<file path="src/rtl/add_sub_pipe.sv">
// Pipelined adder/subtractor. The WIDTH-bit carry chain is cut into STAGES
// equal slices, and each pipeline stage adds one slice. The carry, the
// operands and the valid bit travel with the data. One global advance
// signal gives full backpressure.

// One slice of the carry chain: an S-bit add with carry in and carry out.
module add_sub_slice #(
    parameter int S = 8
) (
    input  logic [S-1:0] a,
    input  logic [S-1:0] b,
    input  logic         ci,
    output logic [S-1:0] s,
    output logic         co
);
    assign {co, s} = {1'b0, a} + {1'b0, b} + {{S{1'b0}}, ci};
endmodule

module add_sub_pipe #(
    parameter int WIDTH  = 32,
    parameter int STAGES = 4
) (
    input  logic             clk,
    input  logic             rst,
    input  logic             in_valid,
    output logic             in_ready,
    input  logic [WIDTH-1:0] a,
    input  logic [WIDTH-1:0] b,
    input  logic             sub,
    output logic             out_valid,
    input  logic             out_ready,
    output logic [WIDTH-1:0] sum,
    output logic             cout,
    output logic             ovf,
    output logic             zero
);
    localparam int S = WIDTH / STAGES;

    // a and b_eff ride along for the slices still to be added.
    // s holds the low slices that are already finished.
    // c is the carry into the next slice.
    typedef struct packed {
        logic [WIDTH-1:0] a;
        logic [WIDTH-1:0] b;
        logic [WIDTH-1:0] s;
        logic             c;
    } stage_t;

    logic [STAGES:0] vld_pipe;
    logic            adv;
    stage_t          entry;
    stage_t          st_d [STAGES];
    stage_t          st_q [STAGES];
    logic            ovf_d, zero_d, ovf_q, zero_q;

    // All stages move together. If the output is occupied and not taken,
    // every stage holds. Bubbles are not squeezed out.
    assign adv         = !vld_pipe[STAGES] | out_ready;
    assign in_ready    = adv & !rst;
    assign vld_pipe[0] = in_valid;

    // Subtraction is a + ~b + 1. The +1 enters as the carry into slice 0.
    always_comb begin
        entry.a = a;
        entry.b = sub ? ~b : b;
        entry.s = '0;
        entry.c = sub;
    end

    for (genvar k = 0; k < STAGES; k++) begin : g_stage
        stage_t           src;
        logic [S-1:0]     slice_s;
        logic             slice_c;
        logic [WIDTH-1:0] merged;

        if (k == 0) begin : g_first
            assign src = entry;
        end else begin : g_rest
            assign src = st_q[k-1];
        end

        add_sub_slice #(.S(S)) u_slice (
            .a  (src.a[k*S +: S]),
            .b  (src.b[k*S +: S]),
            .ci (src.c),
            .s  (slice_s),
            .co (slice_c)
        );

        // Insert this stage's slice. The lower slices pass through unchanged.
        always_comb begin
            merged            = src.s;
            merged[k*S +: S]  = slice_s;
        end

        assign st_d[k] = '{a: src.a, b: src.b, s: merged, c: slice_c};

        // Stage register. It loads only on a global advance.
        always_ff @(posedge clk) begin
            if (rst)      st_q[k] <= '0;
            else if (adv) st_q[k] <= st_d[k];
        end
    end

    // Valid shift register. Its bits move in lock-step with the stage data.
    always_ff @(posedge clk) begin
        if (rst)      vld_pipe[STAGES:1] <= '0;
        else if (adv) vld_pipe[STAGES:1] <= vld_pipe[STAGES-1:0];
    end

    // Flags come from the completed sum and are registered together with it.
    assign ovf_d  = (st_d[STAGES-1].a[WIDTH-1] == st_d[STAGES-1].b[WIDTH-1]) &
                    (st_d[STAGES-1].s[WIDTH-1] != st_d[STAGES-1].a[WIDTH-1]);
    assign zero_d = (st_d[STAGES-1].s == '0);

    // Flag registers. They sit next to the final stage.
    always_ff @(posedge clk) begin
        if (rst) begin
            ovf_q  <= 1'b0;
            zero_q <= 1'b0;
        end else if (adv) begin
            ovf_q  <= ovf_d;
            zero_q <= zero_d;
        end
    end

    assign out_valid = vld_pipe[STAGES];
    assign sum       = st_q[STAGES-1].s;
    assign cout      = st_q[STAGES-1].c;
    assign ovf       = ovf_q;
    assign zero      = zero_q;
endmodule

</file>
<file path="config.mk">
export PLATFORM = asap7
export DESIGN_NAME = add_sub_pipe
export DESIGN_NICKNAME = d
export VERILOG_FILES = /design/src/rtl/add_sub_pipe.sv
export SDC_FILE = /design/constraint.sdc
export NUM_CORES = 1
export LEC_CHECK = 0
export BUFFER_PORTS_ARGS = -buffer_cell BUFx2_ASAP7_75t_R
export CAP_MARGIN = 20
export CORE_UTILIZATION = 53
export CORNER = TC
export DETAILED_ROUTE_END_ITERATION = 7
export PLACE_DENSITY_LB_ADDON = 0.25
export SETUP_SLACK_MARGIN = 5.0
export SLEW_MARGIN = 20
export SYNTH_ARGS = -nofsm -noshare
export SYNTH_HDL_FRONTEND = slang
export SYNTH_SLANG_ARGS = --single-unit
</file>
<file path="constraint.sdc">
# times in ps, capacitances in fF
create_clock -name clk -period 420 [get_ports clk]
set_input_delay 42 -clock clk [delete_from_list [all_inputs] [get_ports clk]]
set_output_delay 42 -clock clk [all_outputs]
set_load 1 [all_outputs]
</file>
==> impl_metrics.csv, run 1 <==
group,metric,value,unit
status,outcome,"completed",
worst_setup_path,crit_top_cell,"MAJx2",
sta,relSlewSlack,30.83,%
sta,slew_viol_final,0,
routing,postRouteAntennaNets,0,
min_path,whs_path_depth,4,
cts,cts_sinks,186,
die,die_h,16.69,um
routing,avgRoutedWirePerCell,1.942,um
logic_synthesis,synth_seq_cells,186,
logic_synthesis,synth_area,114.4,sq um
logic_synthesis,yosys.area.top_type,"DFFHQNx1",
sta,rsz0062_at_grt,"false",
worst_setup_path,crit_slowest_cell,"DFFHQNx1",
final_layout,syn_to_final_growth,18.25,%
die,floorplan.initialDensity,53.59,%
min_path,hold_class,"in2reg",
worst_setup_path,worstPathArrival,439,ps
power_and_ir_drop,p_sw_share,23.78,%
sta,setup_viol,0,
worst_setup_path,reg2regPathDepth,11,
placed_design,pre_cts_ws,47.63,ps
routing,wl,1.930,mm
power_and_ir_drop,switching_power,296.9,uW
worst_setup_path,cp_top_family,"adder cells",
routing,drtIter0Drc,149,
placed_design,port_buffers,105,
logic_synthesis,ys_seq_area_share,47.43,%
logic_synthesis,syn_inst,702,
die,die_x,16.69,um
worst_setup_path,cp.depth,11,
placed_design,place_area,122.6,sq um
logic_synthesis,synth.top_cell.area_share,47.43,%
logic_synthesis,syn-num-nets,781,
sta,finalHoldViolCount,0,
cts,ctsResizeCount,0,
power_and_ir_drop,power.density,9234,nW/um^2
cts,clk_pin_slew_worst_paths,18,ps
cts,cts_tree,"done",
global_routing,grt_use_total,8.648,%
final_layout,n_antenna_cell,0,
sta,whs,3.298,ps
worst_setup_path,critPathMaxFanout,2,
global_routing,overflow,0,
final_layout,fin_nets,952,
power_and_ir_drop,p_int,951.5,uW
routing,vias,7005,
sta,max_clock_freq,2659,MHz
placed_design,dp_hpwl,1.306,mm
worst_setup_path,worstSetupStartpointType,"flip-flop",
final_layout,design_area,135.2,sq um
logic_synthesis,synth_cell_type_count,33,
power_and_ir_drop,ir_drop,3.585,mV
cts,cts-root-buf,"BUFx4",
sta,setup_ws,43.93,ps
sta,post-route-min-period,376.1,ps
power_and_ir_drop,seq_power_share,48.7,%
placed_design,place.gp.congestion,0.5521,
cts,clockBufferDepth,2,
logic_synthesis,synth.most_common_cell,"DFFHQNx1",
logic_synthesis,synthArstFlopShare,0,%
worst_setup_path,path_buf_inv,2,
routing,dr.pass1.iters,4,
cts,clk_latency,85,ps
global_routing,grt_max_degree,80,
sta,tns,0,ps
logic_synthesis,yosysWarnings,1,
worst_setup_path,setup.worst_path.end_class,"flip-flop",
power_and_ir_drop,leakagePower,0.1105,uW
global_routing,grt_pass1_wl,3.227,mm
logic_synthesis,synth_commonest_cells,"186 x DFFHQNx1, 147 x OAI22x1, 92 x INVx1, 59 x XNOR2x2, 43 x BUFx2",
final_layout,final_util,63.37,%
flow_run,cap_viol_max_count,0,
worst_setup_path,crit_chain,"INVx1 > FAx1 > MAJx2 > MAJx2 > INVx1 > FAx1 > MAJx2 > MAJx2 > MAJx2 > MAJx2 > OAI22x1",
power_and_ir_drop,pwr-share-comb,13.3,%
routing,vias_per_cell,7.047,
logic_synthesis,synthFlopType,"DFFHQNx1",
sta,worst_pin_slew,221.3,ps
sta,period_share,89.54,%
die,ios,106,
routing,drc,0,
die,num_rows,54,
worst_setup_path,worst-setup-path-type,"reg2reg",
logic_synthesis,synthTopCellsByArea,"DFFHQNx1 47%, OAI22x1 19%, XNOR2x2 8.3%, AO22x1 4.2%, INVx1 3.5%",
power_and_ir_drop,power.share.clock,38.1,%
sta,finalClockSkew,5.692,ps
logic_synthesis,syn_avg_cell_area,0.1629,sq um
cts,cts_max_level,4,
die,core-area,213.4,sq um
worst_setup_path,slowest_delay,58,ps
worst_setup_path,required,482,ps
global_routing,grt_pass1_vias,6863,
final_layout,drive_above_1_share,42.10,%
cts,cts_inserted_buffers,17,
die,die_area,278.5,sq um
==> power by group through the flow <==
stage / Clock [uW] / Sequential, uW / Combinational, uW
2_1_floorplan: 0 / 620 / 128
3_3_place_gp: 0 / 624 / 150
3_5_place_dp: 0 / 625 / 152
4_1_cts: 478 / 608 / 165
5_1_grt: 494 / 609 / 174
6_report: 475 / 607 / 166
==> per-stage QoR <==
step	instances	power, uW
2_1_floorplan	702	747.4
3_3_place_gp	873	774.4
3_5_place_dp	873	776.7
4_1_cts	983	1251
5_1_grt	994	1277
6_report	994	1249
==> registers in the layout (all words and copies together), names as in the netlist <==
signal,cells
st_q,180
vld_pipe,3
out_valid,1
ovf,1
zero,1
==> cells by family after synthesis <==
kind of cell    share of synthesized area (%)
compound gates                          27.48
flops                                   47.43
buf+inv                                 6.821
xor+xnor                                10.38
simple gates                            3.468
fa+ha+maj                               4.424
==> cell type report <==
cell class              count  area, sq um
fillers                   966        78.15
flip-flops and latches    186        54.24
multi-input cells         374        52.31
repair buffers            201        15.34
clock buffers              28        5.701
inverters                  93        4.082
well taps                 108        3.149
clock inverters             4       0.3937
==> path summary, 6_finish.rpt <==
check                                   from                         to  slack, ps
setup / recovery   st_q[0][97]$_SDFFCE_PN0P_   st_q[1][0]$_SDFFCE_PN0P_         44
hold / removal                         b[19]  st_q[0][52]$_SDFFCE_PN0P_          3
setup reg to reg   st_q[0][97]$_SDFFCE_PN0P_   st_q[1][0]$_SDFFCE_PN0P_         44
hold reg to reg   st_q[0][107]$_SDFFCE_PN0P_  st_q[1][10]$_SDFFCE_PN0P_         51
==> cell usage in the layout (no fill, tap or decap), types with 2 or more instances in the layout <==
cell / instances
XNOR2x2: 59
XOR2x2: 15
BUFx3: 3
OA221x2: 3
BUFx10: 19
OR3x1: 5
AND4x1: 5
INVx5: 2
OAI22x1: 147
OA22x2: 4
AO22x1: 37
BUFx4f: 4
BUFx2: 196
BUFx24: 4
AO32x1: 2
INVx1: 92
BUFx6f: 2
AND5x1: 4
NOR2x1: 4
OA21x2: 6
DFFHQNx1: 186
MAJx2: 23
NAND2x1: 2
AND3x1: 2
AO21x1: 10
OAI21x1: 2
AO221x1: 2
FAx1: 10
OR2x2: 9
AND2x2: 11
AOI211x1: 2
OA211x2: 6
==> routing by layer <==
| layer | GRT usage (%) | wire, um | vias up |
|---|---|---|---|
| M7 | 0 | 0 | - |
| M6 | 0 | 0 | 0 |
| M5 | 2.430 | 55 | 0 |
| M4 | 2.541 | 118 | 75 |
| M3 | 17.64 | 984 | 286 |
| M2 | 19.55 | 772 | 3854 |
| M1 | - | - | 2790 |
==> worst min-delay path: stages <==
cell and delay, ps:
BUFx2 13, BUFx2 16, XNOR2x2 22, OAI22x1 8
==> repair_timing <==
item / 4_1_cts / 5_1_grt
hold buffers: 78 / 11
endpoints found under the hold margin: 51 / 11
setup buffers: 0 / 0
No activity file was read; power rests on OpenSTA's default activity.
==> run 2, diff against run 1 <==
- ABC_AREA: default -> 1
- CAP_MARGIN: 20 -> 15
==> impl_metrics.csv, run 2 <==
group,metric,value,unit
die,die_area,290.3,sq um
routing,vias,7256,
final_layout,largest_register,"st_q",
power_and_ir_drop,leakagePower,0.1136,uW
cts,cts_inserted_buffers,17,
logic_synthesis,synth.top_cell.area_share,45.24,%
worst_setup_path,critPathMaxFanout,2,
cts,cts_hold_buf,62,
sta,relSlewSlack,31.22,%
final_layout,n_fill_cell,1122,
logic_synthesis,synthTopCellsByArea,"DFFHQNx1 45%, AO22x1 13%, OAI22x1 7.1%, INVx1 6.6%, XOR2x2 4.4%",
power_and_ir_drop,ir_drop,2.991,mV
logic_synthesis,yosysWarnings,1,
flow_run,cap_viol_max_count,0,
logic_synthesis,synth_comb_area_leader,"compound AO/OA/AOI/OAI gates",
logic_synthesis,synthFlopType,"DFFHQNx1",
routing,wl_m4,129,um
logic_synthesis,syn-num-nets,922,
sta,setup_ws,71.04,ps
routing,postRouteAntennaNets,0,
logic_synthesis,synth_compound_area_share,26.60,%
logic_synthesis,synth_seq_cells,186,
logic_synthesis,synth_area,119.9,sq um
die,floorplan.initialDensity,53.77,%
routing,avgRoutedWirePerCell,1.707,um
logic_synthesis,yosys.area.top_type,"DFFHQNx1",
sta,post-route-min-period,349.0,ps
sta,period_share,83.09,%
logic_synthesis,ys_seq_area_share,45.24,%
cts,cts_max_level,4,
placed_design,dp_hpwl,1.323,mm
cts,ctsResizeCount,0,
power_and_ir_drop,power.density,8727,nW/um^2
routing,wl,1.932,mm
cts,cts-root-buf,"BUFx4",
sta,finalClockSkew,7.092,ps
sta,max_clock_freq,2866,MHz
cts,cts_tree,"done",
final_layout,n_antenna_cell,0,
final_layout,drive_above_1_share,30.53,%
worst_setup_path,setup.worst_path.end_class,"flip-flop",
worst_setup_path,crit_chain,"INVx1 > FAx1 > INVx1 > FAx1 > NAND2x1 > NOR2x1 > NAND2x1 > NOR2x1 > NAND3x1 > NOR3x1 > NAND3x1 > OAI21x1",
cts,clk_latency,87,ps
sta,rsz0062_at_grt,"false",
logic_synthesis,synth.most_common_cell,"DFFHQNx1",
routing,m2_length,909,um
sta,setup_viol,0,
cts,clockBufferDepth,2,
cts,cts_setup_buffers,0,
logic_synthesis,syn_inst,843,
final_layout,fin_nets,1088,
logic_synthesis,synth_cell_type_count,31,
global_routing,grt_pass1_wl,3.136,mm
worst_setup_path,worst-setup-path-type,"reg2reg",
global_routing,grt_max_degree,129,
logic_synthesis,syn_avg_cell_area,0.1422,sq um
placed_design,place.gp.congestion,0.5531,
worst_setup_path,path_buf_inv,2,
sta,whs,3.312,ps
routing,dr.pass1.iters,3,
sta,tns,0,ps
die,die_h,17.04,um
routing,drc,0,
die,ios,106,
worst_setup_path,cp_top_family,"simple AND/OR/NAND/NOR gates",
final_layout,largest_reg_flops,180,
worst_setup_path,required,497,ps
final_layout,instances_no_fill,1132,
cts,cts_sinks,186,
final_layout,final_common_cell,"BUFx2",
routing,drtIter0Drc,129,
routing,vias_per_cell,6.410,
global_routing,grt_pass1_vias,6537,
logic_synthesis,yosys.area_share.simple,8.599,%
final_layout,multi_input_area,54.18,sq um
die,core-area,222.9,sq um
logic_synthesis,synthArstFlopShare,0,%
worst_setup_path,slowest_delay,68,ps
sta,finalHoldViolCount,0,
final_layout,reg.largest.list,"st_q (180), vld_pipe (3)",
die,die_x,17.04,um
worst_setup_path,crit_slowest_cell,"FAx1",
logic_synthesis,synth_commonest_cells,"186 x DFFHQNx1, 182 x INVx1, 117 x AO22x1, 58 x OAI22x1, 47 x NAND2x1",
logic_synthesis,synth_adder_area_share,1.922,%
global_routing,grt_use_total,8.319,%
final_layout,layout_common_cells,"187 x BUFx2, 186 x DFFHQNx1, 180 x INVx1, 117 x AO22x1, 58 x OAI22x1",
min_path,hold_class,"in2reg",
global_routing,overflow,0,
routing,wl_m3,837,um
status,outcome,"completed",
worst_setup_path,worstPathArrival,426,ps
power_and_ir_drop,total_power,1228,uW
worst_setup_path,worstSetupStartpointType,"flip-flop",
placed_design,pre_cts_ws,78.32,ps
die,num_rows,55,
placed_design,numPlacedInstances,1018,
final_layout,syn_to_final_growth,17.42,%
cts,clk_pin_slew_worst_paths,19,ps
sta,slew_viol_final,0,
placed_design,port_buffers,105,
sta,worst_pin_slew,220.1,ps
logic_synthesis,synth-xor-area-share,8.076,%
final_layout,register_area,54.24,sq um
## run 2: changes by cell type after synthesis, moves of 16 or more
cell and delta:
NAND2x1 +45, NOR2x1 +38, OAI21x1 +21, XOR2x2 +18, OAI22x1 -89, INVx1 +90, MAJx2 -21, AOI21x1 +16
XNOR2x2 -36, AO22x1 +80
## run 2: report_power, final
group / switching, uW / total [uW] / internal, uW / leakage (uW)
logic: 81.7 / 170 / 88.6 / 0.0631
registers: 22.1 / 589 / 567 / 0.0417
clock network: 211 / 469 / 258 / 0.00876
## run 2: kinds of logic after synthesis
kind of cell | count (synthesis)
adders and majority gates | 12
AOI/OAI and AO/OA | 245
xor gates and xnor gates | 60
DFF | 186
buffers and inverters | 228
and+or+nand+nor | 112
## run 2: path summary, 6_finish.rpt
path / startpoint / to / slack (ps) / depth (start not counted)
setup / recovery: st_q[1][0]$_SDFFCE_PN0P_ / zero$_SDFFE_PP0P_ / 71 / 12
hold / removal: b[18] / st_q[0][51]$_SDFFCE_PN0P_ / 3 / 4
setup reg to reg: st_q[1][0]$_SDFFCE_PN0P_ / zero$_SDFFE_PP0P_ / 71 / 12
hold reg to reg: st_q[0][63]$_SDFFCE_PN0P_ / st_q[0][160]$_SDFFCE_PN0P_ / 49 / 1
## run 2: layer usage
| metal | vias to the layer above | track usage, % |
|---|---|---|
| M7 | - | 0 |
| M6 | 0 | 0 |
| M5 | 2 | 2.199 |
| M4 | 67 | 2.753 |
| M3 | 259 | 14.23 |
| M2 | 3866 | 22.03 |
| M1 | 3062 | - |
## run 2: cell type report
cell class              instances  area share [%]
inverters                     183           5.739
clock inverters                10           1.098
well taps                     110           2.279
flip-flops and latches        186           38.53
clock buffers                  22           3.429
multi-input cells             429           38.49
repair buffers                192           10.43
## run 2: stage by stage
stage / area (sq um) / util, %
floorplan: 119.9 / -
global placement: 127.9 / 57.38
detailed placement: 127.9 / 57.38
CTS: 138.8 / 62.26
global route: 140.8 / 63.14
finish: 140.8 / 63.14
## run 2: worst register-to-register path, delay by kind of cell, from the launching register on
family | cells | stage delay [ps]
and+or+nand+nor | 7 | 135
AOI/OAI and AO/OA | 1 | 11
DFF | 1 | 59
buffers and inverters | 2 | 40
adders and majority gates | 2 | 97
==> run 3, diff against run 2 <==
- clock period: 420 -> 320 ps (I/O delays scaled with it)
==> impl_metrics.csv, run 3 (synthesis results as in run 2) <==
group,metric,value,unit
status,outcome,"finished, violations left",
status,violations,"negative setup slack",
sta,post-route-min-period,324.6,ps
power_and_ir_drop,p_int,1252,uW
routing,drc,0,
power_and_ir_drop,ir_drop,4.582,mV
final_layout,instances_no_fill,1179,
worst_setup_path,endpoint,"zero$_SDFFE_PP0P_",
routing,wl,2.070,mm
sta,tns,-4.578,ps
die,die_area,290.3,sq um
routing,vias_per_cell,6.472,
worst_setup_path,r2r_end,"zero$_SDFFE_PP0P_",
cts,clk_pin_slew_worst_paths,18,ps
flow_run,cap_viol_max_count,0,
sta,whs,4.457,ps
cts,cts_max_level,4,
power_and_ir_drop,pwr-share-comb,14.2,%
placed_design,port_buffers,105,
worst_setup_path,startpoint,"st_q[1][0]$_SDFFCE_PN0P_",
worst_setup_path,r2r_setup_slack,-5,ps
min_path,hold_class,"in2reg",
sta,setup_viol,1,
worst_setup_path,crit_chain,"INVx2 > FAx1 > INVx1 > FAx1 > NAND2x1 > NOR2x1 > NAND2x1 > NOR2x1 > NAND3x1 > NOR3x1 > NAND3x1 > OAI21x1",
final_layout,layout_common_cells,"218 x BUFx2, 186 x DFFHQNx1, 178 x INVx1, 117 x AO22x1, 58 x OAI22x1",
worst_setup_path,slowest_delay,62,ps
final_layout,final_common_cell,"BUFx2",
power_and_ir_drop,power.density,11470,nW/um^2
routing,dr.pass1.iters,3,
worst_setup_path,setup.worst_path.end_class,"flip-flop",
global_routing,overflow,0,
cts,cts_tree,"done",
routing,postRouteAntennaNets,0,
global_routing,grt_max_degree,129,
worst_setup_path,worstPathArrival,402,ps
sta,slew_viol_final,0,
final_layout,syn_to_final_growth,21.35,%
final_layout,reg.largest.list,"st_q (180), vld_pipe (3)",
worst_setup_path,reg2regPathDepth,12,
sta,relSlewSlack,67.19,%
power_and_ir_drop,total_power,1669,uW
final_layout,fin_nets,1135,
sta,setup_ws,-4.578,ps
worst_setup_path,critPathMaxFanout,2,
sta,finalClockSkew,6.871,ps
cts,clk_latency,87,ps
die,num_rows,55,
power_and_ir_drop,switching_power,416.3,uW
final_layout,final_util,65.25,%
sta,finalHoldViolCount,0,
die,die_x,17.04,um
die,die_h,17.04,um
worst_setup_path,worstSetupStartpointType,"flip-flop",
cts,cts_inserted_buffers,17,
routing,avgRoutedWirePerCell,1.756,um
die,floorplan.initialDensity,53.77,%
worst_setup_path,worst-setup-path-type,"reg2reg",
sta,period_share,101.4,%
sta,rsz0062_at_grt,"true",
routing,vias,7630,
cts,clockBufferDepth,2,
worst_setup_path,required,398,ps
final_layout,largest_reg_flops,180,
sta,worst_pin_slew,105.0,ps
sta,max_clock_freq,3081,MHz
power_and_ir_drop,p_sw_share,24.95,%
placed_design,place.gp.congestion,0.5583,
worst_setup_path,crit_slowest_cell,"FAx1",
cts,cts-root-buf,"BUFx4",
final_layout,drive_above_1_share,33.77,%
die,ios,106,
power_and_ir_drop,power.share.clock,39.5,%
worst_setup_path,regToRegStartpoint,"st_q[1][0]$_SDFFCE_PN0P_",
die,core-area,222.9,sq um
final_layout,n_antenna_cell,0,
global_routing,grt_pass1_wl,3.412,mm
global_routing,grt_use_total,9.089,%
power_and_ir_drop,seq_power_share,46.3,%
global_routing,grt_pass1_vias,7294,
routing,drtIter0Drc,191,
cts,cts_sinks,186,
final_layout,largest_register,"st_q",
power_and_ir_drop,leakagePower,0.1197,uW
placed_design,numPlacedInstances,1029,
placed_design,dp_hpwl,1.384,mm
==> run 3: cell types whose count changed in the layout (fill, tap and decap cells not counted), moves of 3 or more <==
cell    previous run  this run
BUFx10            16        19
BUFx2            187       218
BUFx3              3        13
BUFx6f             2         5
INVx6              6         1
==> run 3: timing repair <==
item,CTS,global route
pin swaps,6,5
hold endpoints to repair,53,4
gates resized for setup,4,1
hold buffers,108,4
endpoints found under the setup margin,2,4
setup buffers,3,2
gates cloned,1,0
==> run 3: per-stage QoR <==
| step | setup WS [ps] | instance area (sq um) |
|---|---|---|
| after floorplan | -1.989 | 120.3 |
| after global placement | 0.3840 | 129.5 |
| after detailed placement | -6.805 | 129.5 |
| after CTS | -9.142 | 145.0 |
| after global routing | -22.04 | 145.5 |
| final | -4.578 | 145.5 |
==> run 3: metal layers <==
layer | global-route usage (%) | routed length [um] | up-vias
M1 | - | - | 3158
M2 | 22.41 | 908 | 4109
M3 | 16.82 | 952 | 294
M4 | 3.000 | 146 | 69
M5 | 2.540 | 64 | 0
M6 | 0 | 0 | 0
M7 | 0 | 0 | -
==> run 3: how the worst min path moves through the flow <==
| stage | slack (ps) | end | depth (start not counted) | startpoint |
|---|---|---|---|---|
| 2_1_floorplan | 41 | st_q[0][79]$_SDFFCE_PN0P_ | 1 | a[14] |
| 3_3_place_gp | 51 | st_q[1][112]$_SDFFCE_PN0P_ | 1 | st_q[1][112]$_SDFFCE_PN0P_ |
| 3_5_place_dp | 52 | st_q[1][122]$_SDFFCE_PN0P_ | 1 | st_q[1][122]$_SDFFCE_PN0P_ |
| 4_1_cts | 0.1 | st_q[0][79]$_SDFFCE_PN0P_ | 4 | a[14] |
| 5_1_grt | 1 | st_q[0][45]$_SDFFCE_PN0P_ | 4 | b[12] |
| 6_report | 4 | st_q[0][6]$_SDFFCE_PN0P_ | 5 | a[5] |
==> run 3: final cells by class <==
cell class,instances,area [sq um]
Fill cell,1072,77.46
Sequential cell,186,54.24
Multi-Input combinational cell,429,54.18
Timing Repair Buffer,239,18.63
Inverter,183,8.106
Clock buffer,24,5.511
Tap cell,110,3.208
Clock inverter,8,1.589
==> run 3: critical path, delay by kind of cell, from the launching register on <==
| kind | cells | cell delay [ps] |
|---|---|---|
| DFF | 1 | 58 |
| and+or+nand+nor | 7 | 119 |
| buffers and inverters | 2 | 35 |
| adders and majority gates | 2 | 93 |
| AOI/OAI and AO/OA | 1 | 11 |
==> run 3: power groups by stage <==
stage / Sequential [uW] / Clock, uW / Combinational (uW)
final: 773 / 659 / 237
after global routing: 774 / 682 / 250
after CTS: 774 / 663 / 235
after detailed placement: 798 / 0 / 211
after global placement: 797 / 0 / 209
after floorplan: 794 / 0 / 175
